File: src/rtl/apb_master_arbiter_if.sv
// rtl/apb_master_arbiter_if.sv - requester and APB bus signals for apb_master_arbiter
interface apb_master_arbiter_if #(
    parameter int NREQ   = 2,
    parameter int ADDR_W = 3,
    parameter int DATA_W = 16
);
    logic [NREQ-1:0]        req_valid;
    logic [NREQ-1:0]        req_write;
    logic [NREQ*ADDR_W-1:0] req_addr;
    logic [NREQ*DATA_W-1:0] req_wdata;
    logic [NREQ-1:0]        req_ready;
    logic [NREQ-1:0]        rsp_valid;
    logic [DATA_W-1:0]      rsp_rdata;
    logic                   rsp_err;
    logic [ADDR_W-1:0]      Paddr;
    logic                   Pwrite;
    logic [DATA_W-1:0]      Pwdata;
    logic                   Psel;
    logic                   Penable;
    logic [DATA_W-1:0]      Prdata;
    logic                   Pready;
    logic                   Pslverr;

    modport master (
        input  req_valid, req_write, req_addr, req_wdata, Prdata, Pready, Pslverr,
        output req_ready, rsp_valid, rsp_rdata, rsp_err, Paddr, Pwrite, Pwdata, Psel, Penable
    );

    modport slave (
        output req_valid, req_write, req_addr, req_wdata, Prdata, Pready, Pslverr,
        input  req_ready, rsp_valid, rsp_rdata, rsp_err, Paddr, Pwrite, Pwdata, Psel, Penable
    );
endinterface

File: src/rtl/apb_master_arbiter.sv
// rtl/apb_master_arbiter.sv - round-robin APB master shared by NREQ requesters; APB_TIMEOUT_EN adds an ACCESS wait timeout
module apb_master_arbiter #(
    parameter int NREQ    = 2,
    parameter int ADDR_W  = 3,
    parameter int DATA_W  = 16,
    parameter int TIMEOUT = 15
) (
    input  logic                Pclk,
    input  logic                Prst,
    apb_master_arbiter_if.master bus
);
    localparam int GW = (NREQ > 1) ? $clog2(NREQ) : 1;

    localparam logic [1:0] ST_IDLE   = 2'd0;
    localparam logic [1:0] ST_SETUP  = 2'd1;
    localparam logic [1:0] ST_ACCESS = 2'd2;

    logic [1:0]    state;
    logic [GW-1:0] grant;
    logic [GW-1:0] last_grant;
    logic [GW-1:0] winner;
    logic          found;
    logic          done;
    logic          launch;
    logic          timed_out;

    // Walk from the lowest priority upward so the highest-priority hit is written last.
    always_comb begin
        found  = 1'b0;
        winner = '0;
        for (int k = NREQ; k >= 1; k--) begin
            if (bus.req_valid[(int'(last_grant) + k) % NREQ]) begin
                found  = 1'b1;
                winner = GW'((int'(last_grant) + k) % NREQ);
            end
        end
    end

`ifdef APB_TIMEOUT_EN
    localparam int CW = $clog2(TIMEOUT + 1);
    logic [CW-1:0] wait_cnt;

    assign timed_out = !bus.Pready && (wait_cnt == CW'(TIMEOUT));

    always_ff @(posedge Pclk or negedge Prst) begin
        if (!Prst) begin
            wait_cnt <= '0;
        end else if (state == ST_SETUP) begin
            wait_cnt <= '0;
        end else if (state == ST_ACCESS && !bus.Pready && !timed_out) begin
            wait_cnt <= wait_cnt + 1'b1;
        end
    end
`else
    assign timed_out = 1'b0;
`endif

    assign done   = (state == ST_ACCESS) && (bus.Pready || timed_out);
    assign launch = found && ((state == ST_IDLE) || done);

    always_ff @(posedge Pclk or negedge Prst) begin
        if (!Prst) begin
            state         <= ST_IDLE;
            grant         <= '0;
            last_grant    <= GW'(NREQ - 1);
            bus.req_ready <= '0;
            bus.rsp_valid <= '0;
            bus.rsp_rdata <= '0;
            bus.rsp_err   <= 1'b0;
            bus.Paddr     <= '0;
            bus.Pwrite    <= 1'b0;
            bus.Pwdata    <= '0;
            bus.Psel      <= 1'b0;
            bus.Penable   <= 1'b0;
        end else begin
            bus.req_ready <= '0;
            bus.rsp_valid <= '0;
            case (state)
                ST_IDLE: begin
                    bus.Psel    <= 1'b0;
                    bus.Penable <= 1'b0;
                end
                ST_SETUP: begin
                    state       <= ST_ACCESS;
                    bus.Psel    <= 1'b1;
                    bus.Penable <= 1'b1;
                end
                ST_ACCESS: begin
                    if (done) begin
                        bus.rsp_valid[grant] <= 1'b1;
                        // A timed-out transfer has no valid slave data, so it reports zero.
                        bus.rsp_rdata <= (bus.Pwrite || !bus.Pready) ? '0 : bus.Prdata;
                        bus.rsp_err   <= bus.Pready ? bus.Pslverr : 1'b1;
                        state         <= ST_IDLE;
                        bus.Psel      <= 1'b0;
                        bus.Penable   <= 1'b0;
                    end
                end
                default: begin
                    state       <= ST_IDLE;
                    bus.Psel    <= 1'b0;
                    bus.Penable <= 1'b0;
                end
            endcase

            // A new grant overrides the IDLE/ACCESS next-state above, giving back-to-back transfers.
            if (launch) begin
                state                 <= ST_SETUP;
                grant                 <= winner;
                last_grant            <= winner;
                bus.req_ready[winner] <= 1'b1;
                bus.Paddr             <= bus.req_addr[winner*ADDR_W +: ADDR_W];
                bus.Pwrite            <= bus.req_write[winner];
                bus.Pwdata            <= bus.req_wdata[winner*DATA_W +: DATA_W];
                bus.Psel              <= 1'b1;
                bus.Penable           <= 1'b0;
            end
        end
    end
endmodule

File: src/flat_wrapper.sv
// flat-port wrapper written by rule: the top's interface ports become plain ports
module apb_master_arbiter_flat 
#(
    parameter int NREQ    = 2,
    parameter int ADDR_W  = 3,
    parameter int DATA_W  = 16,
    parameter int TIMEOUT = 15
)
  (Pclk, Prst, bus_req_valid, bus_req_write, bus_req_addr, bus_req_wdata, bus_Prdata, bus_Pready, bus_Pslverr, bus_req_ready, bus_rsp_valid, bus_rsp_rdata, bus_rsp_err, bus_Paddr, bus_Pwrite, bus_Pwdata, bus_Psel, bus_Penable);
  apb_master_arbiter_if #(.NREQ(NREQ), .ADDR_W(ADDR_W), .DATA_W(DATA_W)) bus_i ();
  input  logic Pclk;
  input  logic Prst;
  input wire logic [$bits(bus_i.req_valid)-1:0] bus_req_valid;
  input wire logic [$bits(bus_i.req_write)-1:0] bus_req_write;
  input wire logic [$bits(bus_i.req_addr)-1:0] bus_req_addr;
  input wire logic [$bits(bus_i.req_wdata)-1:0] bus_req_wdata;
  input wire logic [$bits(bus_i.Prdata)-1:0] bus_Prdata;
  input wire logic [$bits(bus_i.Pready)-1:0] bus_Pready;
  input wire logic [$bits(bus_i.Pslverr)-1:0] bus_Pslverr;
  output wire logic [$bits(bus_i.req_ready)-1:0] bus_req_ready;
  output wire logic [$bits(bus_i.rsp_valid)-1:0] bus_rsp_valid;
  output wire logic [$bits(bus_i.rsp_rdata)-1:0] bus_rsp_rdata;
  output wire logic [$bits(bus_i.rsp_err)-1:0] bus_rsp_err;
  output wire logic [$bits(bus_i.Paddr)-1:0] bus_Paddr;
  output wire logic [$bits(bus_i.Pwrite)-1:0] bus_Pwrite;
  output wire logic [$bits(bus_i.Pwdata)-1:0] bus_Pwdata;
  output wire logic [$bits(bus_i.Psel)-1:0] bus_Psel;
  output wire logic [$bits(bus_i.Penable)-1:0] bus_Penable;
  assign bus_i.req_valid = bus_req_valid;
  assign bus_i.req_write = bus_req_write;
  assign bus_i.req_addr = bus_req_addr;
  assign bus_i.req_wdata = bus_req_wdata;
  assign bus_i.Prdata = bus_Prdata;
  assign bus_i.Pready = bus_Pready;
  assign bus_i.Pslverr = bus_Pslverr;
  assign bus_req_ready = bus_i.req_ready;
  assign bus_rsp_valid = bus_i.rsp_valid;
  assign bus_rsp_rdata = bus_i.rsp_rdata;
  assign bus_rsp_err = bus_i.rsp_err;
  assign bus_Paddr = bus_i.Paddr;
  assign bus_Pwrite = bus_i.Pwrite;
  assign bus_Pwdata = bus_i.Pwdata;
  assign bus_Psel = bus_i.Psel;
  assign bus_Penable = bus_i.Penable;
  apb_master_arbiter #(.NREQ(NREQ), .ADDR_W(ADDR_W), .DATA_W(DATA_W), .TIMEOUT(TIMEOUT)) u_core (.Pclk(Pclk), .Prst(Prst), .bus(bus_i));
endmodule
File: config.mk
export PLATFORM = asap7
export DESIGN_NAME = apb_master_arbiter_flat
export DESIGN_NICKNAME = d
export VERILOG_FILES = /design/src/rtl/apb_master_arbiter_if.sv /design/src/rtl/apb_master_arbiter.sv /design/src/flat_wrapper.sv
export SDC_FILE = /design/constraint.sdc
export NUM_CORES = 1
export LEC_CHECK = 0
export CORE_AREA = 1.5 1.5 9.6 9.8
export CORNER = BC
export CTS_CLUSTER_DIAMETER = 8
export DETAILED_ROUTE_END_ITERATION = 7
export DIE_AREA = 0 0 11.1 11.3
export DONT_BUFFER_PORTS = 1
export PLACE_DENSITY = 0.79
export SYNTH_ARGS = -nofsm -noshare
export SYNTH_HDL_FRONTEND = slang
export SYNTH_SLANG_ARGS = --single-unit
File: constraint.sdc
# times in ps, capacitances in fF
create_clock -name Pclk -period 235 [get_ports Pclk]
set_input_delay 23.5 -clock Pclk [delete_from_list [all_inputs] [get_ports Pclk]]
set_output_delay 23.5 -clock Pclk [all_outputs]
set_load 5 [all_outputs]
# Word-level counts from Yosys, hierarchy flattened
# Cells that the tools add are included.
[op_classes]
n_reduce_logical = 10
n_eq_ne = 4
shift = 2
bitwise_logic = 2
magnitude_cmp = 6
muxes = 28
n_mul = 1
add_sub_neg = 2
[ops]
columns = ["op", "count"]
rows = [
  ["indexed part select 32 x 6 -> 16 bit", 1],
  ["two-way mux 1 bit", 18],
  ["two-way mux 16 bit", 1],
  ["two-way mux 2 bit", 5],
  ["less-than comparator 2 x 3 -> 1 bit, second input constant", 2],
  ["case mux 2 bit (3 select lines)", 1],
  ["indexed part select 6 x 4 -> 3 bit", 1],
  ["logical AND 1 bit", 4],
  ["less-than comparator 1 x 2 -> 1 bit, second input constant", 2],
  ["AND reduction 2 bit", 2],
  ["multiplier 1 x 2 -> 3 bit, second input constant", 1],
  ["!= test 3 x 1 -> 1 bit, second input constant", 1],
  ["adder 1 bit, second input constant", 2],
  ["bitwise AND 1 bit, first input constant", 2],
  ["demux 1 bit (select 1 bit)", 2],
  ["== test 2 x 1 -> 1 bit, second input constant", 1],
  ["== test 2 bit, second input constant", 1],
  ["greater-or-equal comparator 1 bit, second input constant", 2],
  ["logical NOT 2 bit", 1],
  ["logical OR 1 bit", 2],
  ["!= test 2 x 1 -> 1 bit, second input constant", 1],
  ["case mux 1 bit (2 select lines)", 1],
  ["logical NOT 1 bit", 1],
]
[word_totals]
wordCells = 67
output_inout_bits = 43
reg_bits = 47

# Depth between registers and ports, before layout
# Gate-level depths: netlist of the first run.
[depth]
ltp_word = 12
depth_mapped = 6
ltp_nobuf = 4

# Worst setup path before layout of the first run
# No wires, ideal clock.
[synth_path]
path_type = "register -> register"
start = "register u_core.state[1]"
end = "register, netlist name u_core.bus.Paddr[0]"
required_time_ps = 220.3
setup_ps = 14.7
path_buffers = 2
slack_ps = 76.7
arrival_time_ps = 143.6
path_stages_with_launch = 7
path_cell_list = "DFFASRHQNx1 INVx3 AO221x1 BUFx6f BUFx12f NAND2x1 OA21x2"
[synth_via]
elab_chain_cells = 4
elab_cells_between_ends = 5
classes_between = "eq/ne (1); reduce/logical (4)"
[synth_lines]
columns = ["element", "line_no", "source"]
rows = [
  ["start: declaration", "apb_master_arbiter.sv:18", "logic [1:0] state;"],
  ["start signal: assignment", "apb_master_arbiter.sv:63", "state <= ST_IDLE;"],
  ["start signal: assignment", "apb_master_arbiter.sv:84", "state <= ST_ACCESS;"],
  ["start signal: assignment", "apb_master_arbiter.sv:94", "state <= ST_IDLE;"],
  ["== test 2 bit", "apb_master_arbiter.sv:58", "assign done = (state == ST_ACCESS) && (bus.Pready || timed_out);"],
  ["logical AND 1 bit", "apb_master_arbiter.sv:58", ""],
  ["logical OR 1 bit *", "apb_master_arbiter.sv:59", "assign launch = found && ((state == ST_IDLE) || done);"],
  ["logical AND 1 bit *", "apb_master_arbiter.sv:59", ""],
]
# Every way passes the cells marked *; elsewhere a longest branch is shown, timed or not.
# A chain may end at the register's enable or synchronous reset.

# Worst setup path in the final report of the first run
[layout_path]
start = "register u_core.state[1]"
end = "register, netlist name u_core.bus.rsp_rdata[15]"
[layout_via]
elab_chain_cells = 3
[layout_lines]
columns = ["element", "line_no"]
rows = [
  ["== test 2 bit *", "apb_master_arbiter.sv:58, apb_master_arbiter.sv:78"],
  ["logical AND 1 bit", "apb_master_arbiter.sv:58"],
  ["AND reduction 2 bit (no source line) *", "--"],
]
# Marked as above.

==> metrics, run 1 <==
Setup CP Type register to register; Setup-failing EPs final 0; Rel. slew slack 51.9%; H-tree depth 2; max-slew violations 0; nets 403; CP max stage delay 62 ps; Initial Utilization 53.4%; worst skew pair latency 41 ps; routed wl M4 113 um; Max Used Layer M5; cts hold-fix bufs 52; M2 wire length 257 um; most frequent cells in the layout BUFx2 (59), INVx1 (49), DFFASRHQNx1 (47), TIEHIx1 (47), AO21x1 (40); Crit path arrival time 227 ps; Worst-Margin Slew 154 ps; synthesis-to-finish area growth 19.4%; GRT Util Overall 7.49%; Die Width 11.1 um; power per standard cell area 34,500 nW/um2; clk sinks 47; Top cell by count, worst path AND3x1; dpl hpwl 531 um; Routed Antenna Nets 0; Reg clk slew, reported paths 33 ps; DIE HEIGHT 11.3 um; tightest hold margin 2.12 ps; Worst Path Max Fanout 19; Post-Syn Instances 249; power share of the sequential group 40.6%; largest net degree at the start of global routing 48; Yosys top cell area share 51.2%; vias in the first global route 2,428; combinational share of power 47.8%; average size of a mapped cell 0.140 um2; via count 2,532; Clock Tree Buf Depth 2; clk root buf BUFx2; Placed Cells 340; Startpoint Class register; ANT cells 0; die footprint 125 um2; drt via density 6.30; Peak Freq 5060 MHz; commonest non-fill, non-tap cell in the layout BUFx2; RSZ-0062 raised after global routing false; net switching fraction of the power 45.5%; synth unique cells 20; synth top area cells DFFASRHQNx1 (51%), AO21x1 (10%), OA211x2 (7.0%), INVx1 (6.2%), OA21x2 (5.9%); final RePlAce weighted congestion 0.524; cell area after layout 41.6 um2; P_sw 652 uW; # DRC 0; Congestion Overflow GR 0; Worst setup EP type register; Port Buf Inserts 0; Internal 782 uW; Period minus WS final 198 ps; Synth warnings 1; worst min path class input pin to register; Non-Filler Instances 402; critical-path cell list INVx3 > AND3x1 > AND3x1 > BUFx2 > AO21x1; total CTS buffers 5; CTS tree built; number of setup buffers added after CTS 0; core area 65.2 um2; Max Clock Skew 3.58 ps; wirelength, routed 773 um; largest area contributor in the netlist DFFASRHQNx1; starting DRC count in detailed routing 91; WL/cell 1.92 um; final hold vios 0; FP Rows 30; post-route clock period utilization 84.1%; CP top delay family simple AND/OR/NAND/NOR gates; post-synthesis sequential area ratio 51.2%; io pins 105; Critical Path RT 264 ps; Placed Area 36.9 um2; Post-Syn Area 34.8 um2; run status finished, final reports clean; first-pass GRT wire length 1.21 mm; drt first pass iters 4; CP Buf/Inv Count 2; setup_tns 0 ps; worst IR drop on VDD 0.00650 V; layout cell share with drive strength beyond 1 33.3%; worst reg2reg setup slack 37 ps; post_cts resized 0; CP max-delay cell DFFASRHQNx1; M3 WL post-DR 348 um; max cap viols 0; Lkg Pwr 0.0183 uW; FF+latch count, synth 47; Finished Core Util 63.8%; Clock power frac 11.6%
-- final cells by class --
type                    count  area, um2
tie cells                  47       2.06
multi-input cells         132       12.6
repair buffers             57       4.26
inverters                  51       2.29
fillers                   336       23.6
clock inverters             2      0.175
well taps                  60       1.75
clock buffers               6      0.598
flip-flops and latches     47       17.8
-- metal layers --
metal,vias up,GRT usage (%)
M7,-,0
M6,0,0
M5,0,3.08
M4,52,4.11
M3,204,14.5
M2,1335,15.2
M1,941,-
-- flip-flops by register name, summed over array words and instances (netlist names), 2 cells and up --
register,cells
u_core.bus.rsp_valid,2
u_core.bus.rsp_rdata,16
u_core.bus.Pwdata,16
u_core.bus.Paddr,3
u_core.bus.req_ready,2
u_core.state,2
-- cells in the mapped netlist --
| library cell | n |
|---|---|
| AO221x1 | 1 |
| AND2x2 | 4 |
| AND3x1 | 18 |
| OAI21x1 | 1 |
| AO21x2 | 1 |
| DFFASRHQNx1 | 47 |
| BUFx2 | 9 |
| INVx3 | 2 |
| AO21x1 | 40 |
| BUFx6f | 4 |
| OR3x1 | 2 |
| AOI21x1 | 1 |
| INVx1 | 49 |
| NOR2x2 | 1 |
| OA211x2 | 21 |
| NAND2x1 | 22 |
| BUFx3 | 3 |
| BUFx12f | 2 |
| OA21x2 | 20 |
| TIEHIx1 | 1 |
-- stage by stage --
stage,power (uW),setup slack (ps)
2_1_floorplan,1250,76.7
3_3_place_gp,1240,55.4
3_5_place_dp,1250,51.9
4_1_cts,1440,39.2
5_1_grt,1480,32.1
6_report,1430,37.4
-- power groups by stage --
stage | Sequential (uW) | Combinational, uW | Clock [uW]
floorplan | 565 | 682 | 0
global placement | 588 | 654 | 0
detailed placement | 590 | 659 | 0
CTS | 581 | 689 | 168
global route | 589 | 716 | 175
finish | 582 | 686 | 167
-- worst reg2reg max path, stage delays in order, from the launching register on --
cell and delay (ps):
DFFASRHQNx1 62, INVx3 13, AND3x1 57, AND3x1 28, BUFx2 14, AO21x1 12
-- path summary, 6_finish.rpt --
kind                                           startpoint  depth (start not counted)                                   end
setup reg to reg              u_core.state[1]$_DFFE_PN0P_                          5  u_core.bus.rsp_rdata[15]$_DFFE_PN0P_
hold / removal                              bus_Prdata[7]                          3   u_core.bus.rsp_rdata[7]$_DFFE_PN0P_
setup / recovery              u_core.state[1]$_DFFE_PN0P_                          5  u_core.bus.rsp_rdata[15]$_DFFE_PN0P_
hold reg to reg            u_core.bus.Penable$_DFFE_PN0P_                          1        u_core.bus.Penable$_DFFE_PN0P_
max in group asynchronous                            Prst                          1         u_core.last_grant$_DFFE_PN1P_
min in group asynchronous                            Prst                          1     u_core.bus.Pwdata[13]$_DFFE_PN0P_
-- logic make-up (layout without fill, tap and decap cells) --
logic type / Yosys count / after routing / share of synthesized area (%)
buf+inv: 69 / 116 / 12.4
simple gates: 47 / 47 / 12.0
compound gates: 85 / 85 / 24.3
other cells: 1 / 47 / 0.126
flops: 47 / 47 / 51.2
Note: power is estimated with default switching activity, not from simulation.
==> run 2, diff against run 1 <==
==> constraint.sdc (replaced) <==
# times in ps, capacitances in fF
create_clock -name Pclk -period 200 [get_ports Pclk]
set_input_delay 20 -clock Pclk [delete_from_list [all_inputs] [get_ports Pclk]]
set_output_delay 20 -clock Pclk [all_outputs]
set_load 5 [all_outputs]
==> run 2 against run 1 <==
  * Final cell count up 1.7%
  * Non-clock buffer count up 7
  * Core utilization up 1.1 points
  * Worst setup slack worse by 29 ps
  * Die area unchanged
  * Register-to-register slack worse by 24 ps
  * Count of clock-buffer cells in the layout up 1
  * Critical endpoint is now bus_Pwrite
==> metrics, run 2 (synthesis gave the netlist of run 1 again) <==
Period minus WS final 192 ps; number of setup buffers added after CTS 0 (unchanged); Worst-Margin Slew 150 ps (-4.41 ps); nets 410 (+1.7%); clk root buf BUFx2; vias in the first global route 2,433 (+0.21%); M4 Use GR 4.50% (+0.39 points); drt via density 6.25 (-0.82%); Congestion Overflow GR 0 (unchanged); final RePlAce weighted congestion 0.526 (+0.29%); worst hold endpoint u_core.bus.Pwdata[10]$_DFFE_PN0P_; multi-input logic area 12.6 um2 (unchanged); Lkg Pwr 0.0190 uW (+3.6%); Rel. slew slack 53.2% (+1.4 points); via count 2,555 (+0.91%); Startpoint Class register; Critical Path RT 180 ps (-84 ps); worst r2r src u_core.state[1]$_DFFE_PN0P_; worst min path class input pin to register; worst reg2reg setup slack 13 ps (-24 ps); Setup-failing EPs final 0 (unchanged); GR peak layer M3; FP Rows 30 (unchanged); Worst Hold Depth 3 (unchanged); most frequent cells in the layout BUFx2 (63), INVx1 (49), DFFASRHQNx1 (47), TIEHIx1 (47), AO21x1 (40); max cap viols 0 (unchanged); setup_tns 0 ps (unchanged); CP Buf/Inv Count 1 (-1); run status finished, final reports clean; worst IR drop on VDD 0.00864 V (+33%); Routed Antenna Nets 0 (unchanged); Placed Area 37.2 um2 (+0.87%); largest net degree at the start of global routing 48 (unchanged); Peak Freq 5210 MHz; drt first pass iters 5 (+1); M2 usage 14.7% (-0.55 points); critical-path cell list INVx1; CP max-delay cell DFFASRHQNx1; io pins 105 (unchanged); WL/cell 1.90 um (-0.95%); Max Clock Skew 3.51 ps (-0.0733 ps); Worst Path Max Fanout 18 (-1); GRT Util Overall 7.51% (+0.018 points); dpl hpwl 547 um (+3.0%); Worst setup EP type output port; starting DRC count in detailed routing 103 (+13%); layout cell share with drive strength beyond 1 34.7% (+1.3 points); CP max stage delay 86 ps (+24 ps); commonest non-fill, non-tap cell in the layout BUFx2; CTS tree built; Initial Utilization 53.4% (unchanged); worst skew pair latency 40 ps (about the same); critical hold path startpoint bus_req_wdata[10]; wirelength, routed 779 um (+0.78%); biggest regs u_core.bus.Pwdata: 16 flops, u_core.bus.rsp_rdata: 16 flops, u_core.bus.Paddr: 3 flops; DIE HEIGHT 11.3 um (unchanged); total CTS buffers 5 (unchanged); # DRC 0 (unchanged); Die Width 11.1 um (unchanged); post-route clock period utilization 96.0%; die footprint 125 um2 (unchanged); clk sinks 47 (unchanged); core area 65.2 um2 (unchanged); FF/Latch Area 17.8 um2 (unchanged); Setup CP Type register to output port; max-slew violations 0 (unchanged); Reg clk slew, reported paths 31 ps (-2 ps); worst r2r path cells 6 (+1); H-tree depth 2 (unchanged); Crit path arrival time 172 ps (-55 ps); cell area after layout 42.3 um2 (+1.6%); fill cell count 345 (+2.7%); Clock Tree Buf Depth 2 (unchanged); final hold vios 0 (unchanged); worst r2r dst u_core.bus.rsp_rdata[13]$_DFFE_PN0P_; ANT cells 0 (unchanged); M3 usage 14.7% (+0.22 points); RSZ-0062 raised after global routing false; Port Buf Inserts 0 (unchanged); synthesis-to-finish area growth 21.4%; CP top delay family flip-flops; power per standard cell area 40,400 nW/um2 (+17%); first-pass GRT wire length 1.22 mm (+0.75%)
## run 2: area by class of cell
type | instances | share of cell area, %
Sequential cell | 47 | 42.2
Multi-Input combinational cell | 132 | 29.9
Timing Repair Buffer | 64 | 11.5
Inverter | 51 | 5.42
Tie cell | 47 | 4.86
Tap cell | 60 | 4.14
Clock buffer | 7 | 1.83
Clock inverter | 1 | 0.172
## run 2: repair_timing
action | CTS | global route
hold endpoints to repair | 89 | 1
gates resized for setup | 0 | 0
hold buffers | 57 | 1
## run 2: where the power goes
part | leakage, uW | internal, uW | switching [uW]
sequential | 0.00537 | 567 | 117
combinational | 0.0130 | 285 | 533
clock | 0.000647 | 93.4 | 111
## run 2: worst max path at each step
stage	start	endpoint	slack, ps	cells after the start
after floorplan	u_core.state[1]$_DFFE_PN0P_	u_core.bus.Paddr[0]$_DFFE_PN0P_	42	6
after global placement	u_core.state[1]$_DFFE_PN0P_	u_core.bus.Pwrite$_DFFE_PN0P_	33	5
after detailed placement	u_core.state[1]$_DFFE_PN0P_	u_core.bus.Pwrite$_DFFE_PN0P_	30	5
after CTS	u_core.bus.Pwrite$_DFFE_PN0P_	bus_Pwrite	8	1
after global routing	u_core.bus.Pwrite$_DFFE_PN0P_	bus_Pwrite	2	1
final	u_core.bus.Pwrite$_DFFE_PN0P_	bus_Pwrite	8	1
## run 2: routing by layer
layer	share of wire, %	wire (um)	up-vias
M1	-	-	955
M2	32	249	1337
M3	45	347	207
M4	16	124	56
M5	7.4	58	0
M6	0	0	0
M7	0	0	-
## run 2: per-stage QoR
stage | hold WS [ps] | power, uW | setup WS, ps | utilization [%] | instances
finish | 4.01 | 1710 | 7.99 | 64.9 | 409
global placement | 4.21 | 1470 | 32.7 | 57.1 | 343
CTS | 0.493 | 1710 | 8.29 | 64.7 | 408
floorplan | -5.79 | 1470 | 41.7 | - | 295
global route | 0.523 | 1770 | 2.31 | 64.9 | 409
detailed placement | 4.51 | 1480 | 29.8 | 57.1 | 343
## run 2: worst register-to-register path: cells and delay by family (launching register included)
kind / cells / stage delay, ps
flip-flops: 1 / 61
buffers and inverters: 3 / 52
AO/OA/AOI/OAI: 1 / 12
AND/OR/NAND/NOR: 2 / 50
==> run 3, diff against run 2 <==
--- a/config.mk
+++ b/config.mk
@@ -12,6 +12,7 @@
 export DIE_AREA = 0 0 11.1 11.3
 export DONT_BUFFER_PORTS = 1
 export PLACE_DENSITY = 0.79
+export SETUP_SLACK_MARGIN = 15.0
 export SYNTH_ARGS = -nofsm -noshare
 export SYNTH_HDL_FRONTEND = slang
 export SYNTH_SLANG_ARGS = --single-unit
==> run 3 against run 2 <==
  * Core utilization rose by 0.27 points
  * Sequential share of layout area fell by 0.17 points
  * First-iteration DRC count fell by 4.9%
  * Via count rose by 0.94%
  * Non-clock buffer count rose by 1
  * Worst hold slack got worse by 2.2 ps
  * Sequential power fell by 3.2%
  * Flip-flop and latch count did not move
  * Clock power barely moved
  * Critical path depth rose by 4
==> metrics, run 3 (synthesis gave the netlist of run 1 again) <==
run status finished, final reports clean; Setup-failing EPs final 0 (unchanged); dpl hpwl 547 um (unchanged); most frequent cells in the layout BUFx2 (62), INVx1 (49), DFFASRHQNx1 (47), TIEHIx1 (47), AO21x1 (40); # DRC 0 (unchanged); Startpoint Class register; io pins 105 (unchanged); Setup CP Type register to register; final RePlAce weighted congestion 0.526 (unchanged); routed wl M4 118 um (-4.8%); worst slack, placed 29.8 ps (unchanged); synthesis-to-finish area growth 21.9%; largest net degree at the start of global routing 48 (unchanged); Max Clock Skew 3.43 ps (-0.0793 ps); starting DRC count in detailed routing 98 (-4.9%); Peak Freq 5680 MHz (+9.0%); worst r2r dst u_core.bus.Pwrite$_DFFE_PN0P_; CTS tree built; worst skew pair latency 40 ps (about the same); biggest regs u_core.bus.Pwdata: 16 flops, u_core.bus.rsp_rdata: 16 flops, u_core.bus.Paddr: 3 flops; FP Rows 30 (unchanged); clk sinks 47 (unchanged); first-pass GRT wire length 1.22 mm (+0.16%); post-route clock period utilization 88.1% (-7.9 points); Worst setup EP type register; Routed Antenna Nets 0 (unchanged); worst r2r path cells 5 (-1); power per standard cell area 40,600 nW/um2 (+0.40%); crit path setup slack, layout 23.8 ps (+15.8 ps); drt via density 6.29 (+0.69%); vias in the first global route 2,433 (unchanged); worst hold endpoint u_core.bus.Psel$_DFFE_PN0P_; via count 2,579 (+0.94%); Placed Cells 343 (unchanged); Initial Utilization 53.4% (unchanged); Worst-Margin Slew 150 ps (-0.124 ps); drt first pass iters 4 (-1); max cap viols 0 (unchanged); H-tree depth 2 (unchanged); Critical Path RT 228 ps (+48 ps); GRT Util Overall 7.54% (+0.033 points); worst IR drop on VDD 0.00860 V (-0.50%); Port Buf Inserts 0 (unchanged); die footprint 125 um2 (unchanged); commonest non-fill, non-tap cell in the layout BUFx2; M3 WL post-DR 353 um (+1.7%); DIE HEIGHT 11.3 um (unchanged); Die Width 11.1 um (unchanged); RSZ-0062 raised after global routing false; total power 1720 uW (+0.81%); worst r2r src u_core.state[0]$_DFFE_PN0P_; core area 65.2 um2 (unchanged); Reg clk slew, reported paths 31 ps (about the same); final hold vios 0 (unchanged); Worst Hold Depth 3 (unchanged); nets 411 (+0.24%); setup_tns 0 ps (unchanged); Period minus WS final 176 ps (-15.8 ps); Crit path arrival time 204 ps (+32 ps); Rel. slew slack 53.3% (about the same); M2 wire length 261 um (+4.8%); Non-Filler Instances 410 (+0.24%); total CTS buffers 5 (unchanged); max-slew violations 0 (unchanged); clk root buf BUFx2; Congestion Overflow GR 0 (unchanged); layout cell share with drive strength beyond 1 35.1% (+0.47 points); critical hold path startpoint bus_Pready; WL/cell 1.93 um (+1.3%); Clock Tree Buf Depth 2 (unchanged); Lkg Pwr 0.0190 uW (about the same); worst reg2reg setup slack 24 ps (+11 ps); worst min path class input pin to register; ANT cells 0 (unchanged); Worst Path Max Fanout 33 (+15); tightest hold margin 1.80 ps (-2.21 ps); wirelength, routed 791 um (+1.5%)
-- run 3: layout make-up --
class,count,area [um2]
fill,344,22.7
sequential,47,17.8
multi-input combinational,132,12.7
timing repair buffer,65,5.03
inverter,51,2.29
tie,47,2.06
tap,60,1.75
clock buffer,7,0.773
clock inverter,1,0.0729
-- run 3: per-stage QoR --
stage | instance area, um2 | util [%]
floorplan | 36.8 | -
global placement | 37.2 | 57.1
detailed placement | 37.2 | 57.1
CTS | 42.3 | 64.9
global route | 42.4 | 65.1
finish | 42.4 | 65.1
-- run 3: how the worst max path moves through the flow --
stage	from	endpoint	slack [ps]	cells after the start
floorplan	u_core.state[1]$_DFFE_PN0P_	u_core.bus.Paddr[0]$_DFFE_PN0P_	42	6
global placement	u_core.state[1]$_DFFE_PN0P_	u_core.bus.Pwrite$_DFFE_PN0P_	33	5
detailed placement	u_core.state[1]$_DFFE_PN0P_	u_core.bus.Pwrite$_DFFE_PN0P_	30	5
CTS	u_core.state[1]$_DFFE_PN0P_	u_core.bus.rsp_rdata[2]$_DFFE_PN0P_	19	6
global route	u_core.state[0]$_DFFE_PN0P_	u_core.bus.Pwrite$_DFFE_PN0P_	17	5
finish	u_core.state[0]$_DFFE_PN0P_	u_core.bus.Pwrite$_DFFE_PN0P_	24	5
-- run 3: routing by layer --
metal  global-route usage [%]  share of wire (%)
M2                       15.1                 33
M3                       14.5                 45
M4                       4.50                 15
M5                       3.08                7.2
M6                          0                  0
M7                          0                  0
-- run 3: power by group --
group,switching (uW),internal (uW),leakage [uW]
combinational,558,296,0.0130
sequential,95.4,567,0.00537
clock,111,93.3,0.000647
total,764,957,0.0190
-- run 3: timing repair --
action	in CTS	in global routing
setup buffers	1	1
setup endpoints to repair	1	13
resized for setup	0	2
hold buffers	57	0
hold endpoints to repair	89	0
-- run 3: critical path: stages, from the launching register on --
cell         delay (ps)
DFFASRHQNx1          56
INVx3                11
AO221x2              32
BUFx10               23
NAND2x1              14
OA21x2               17
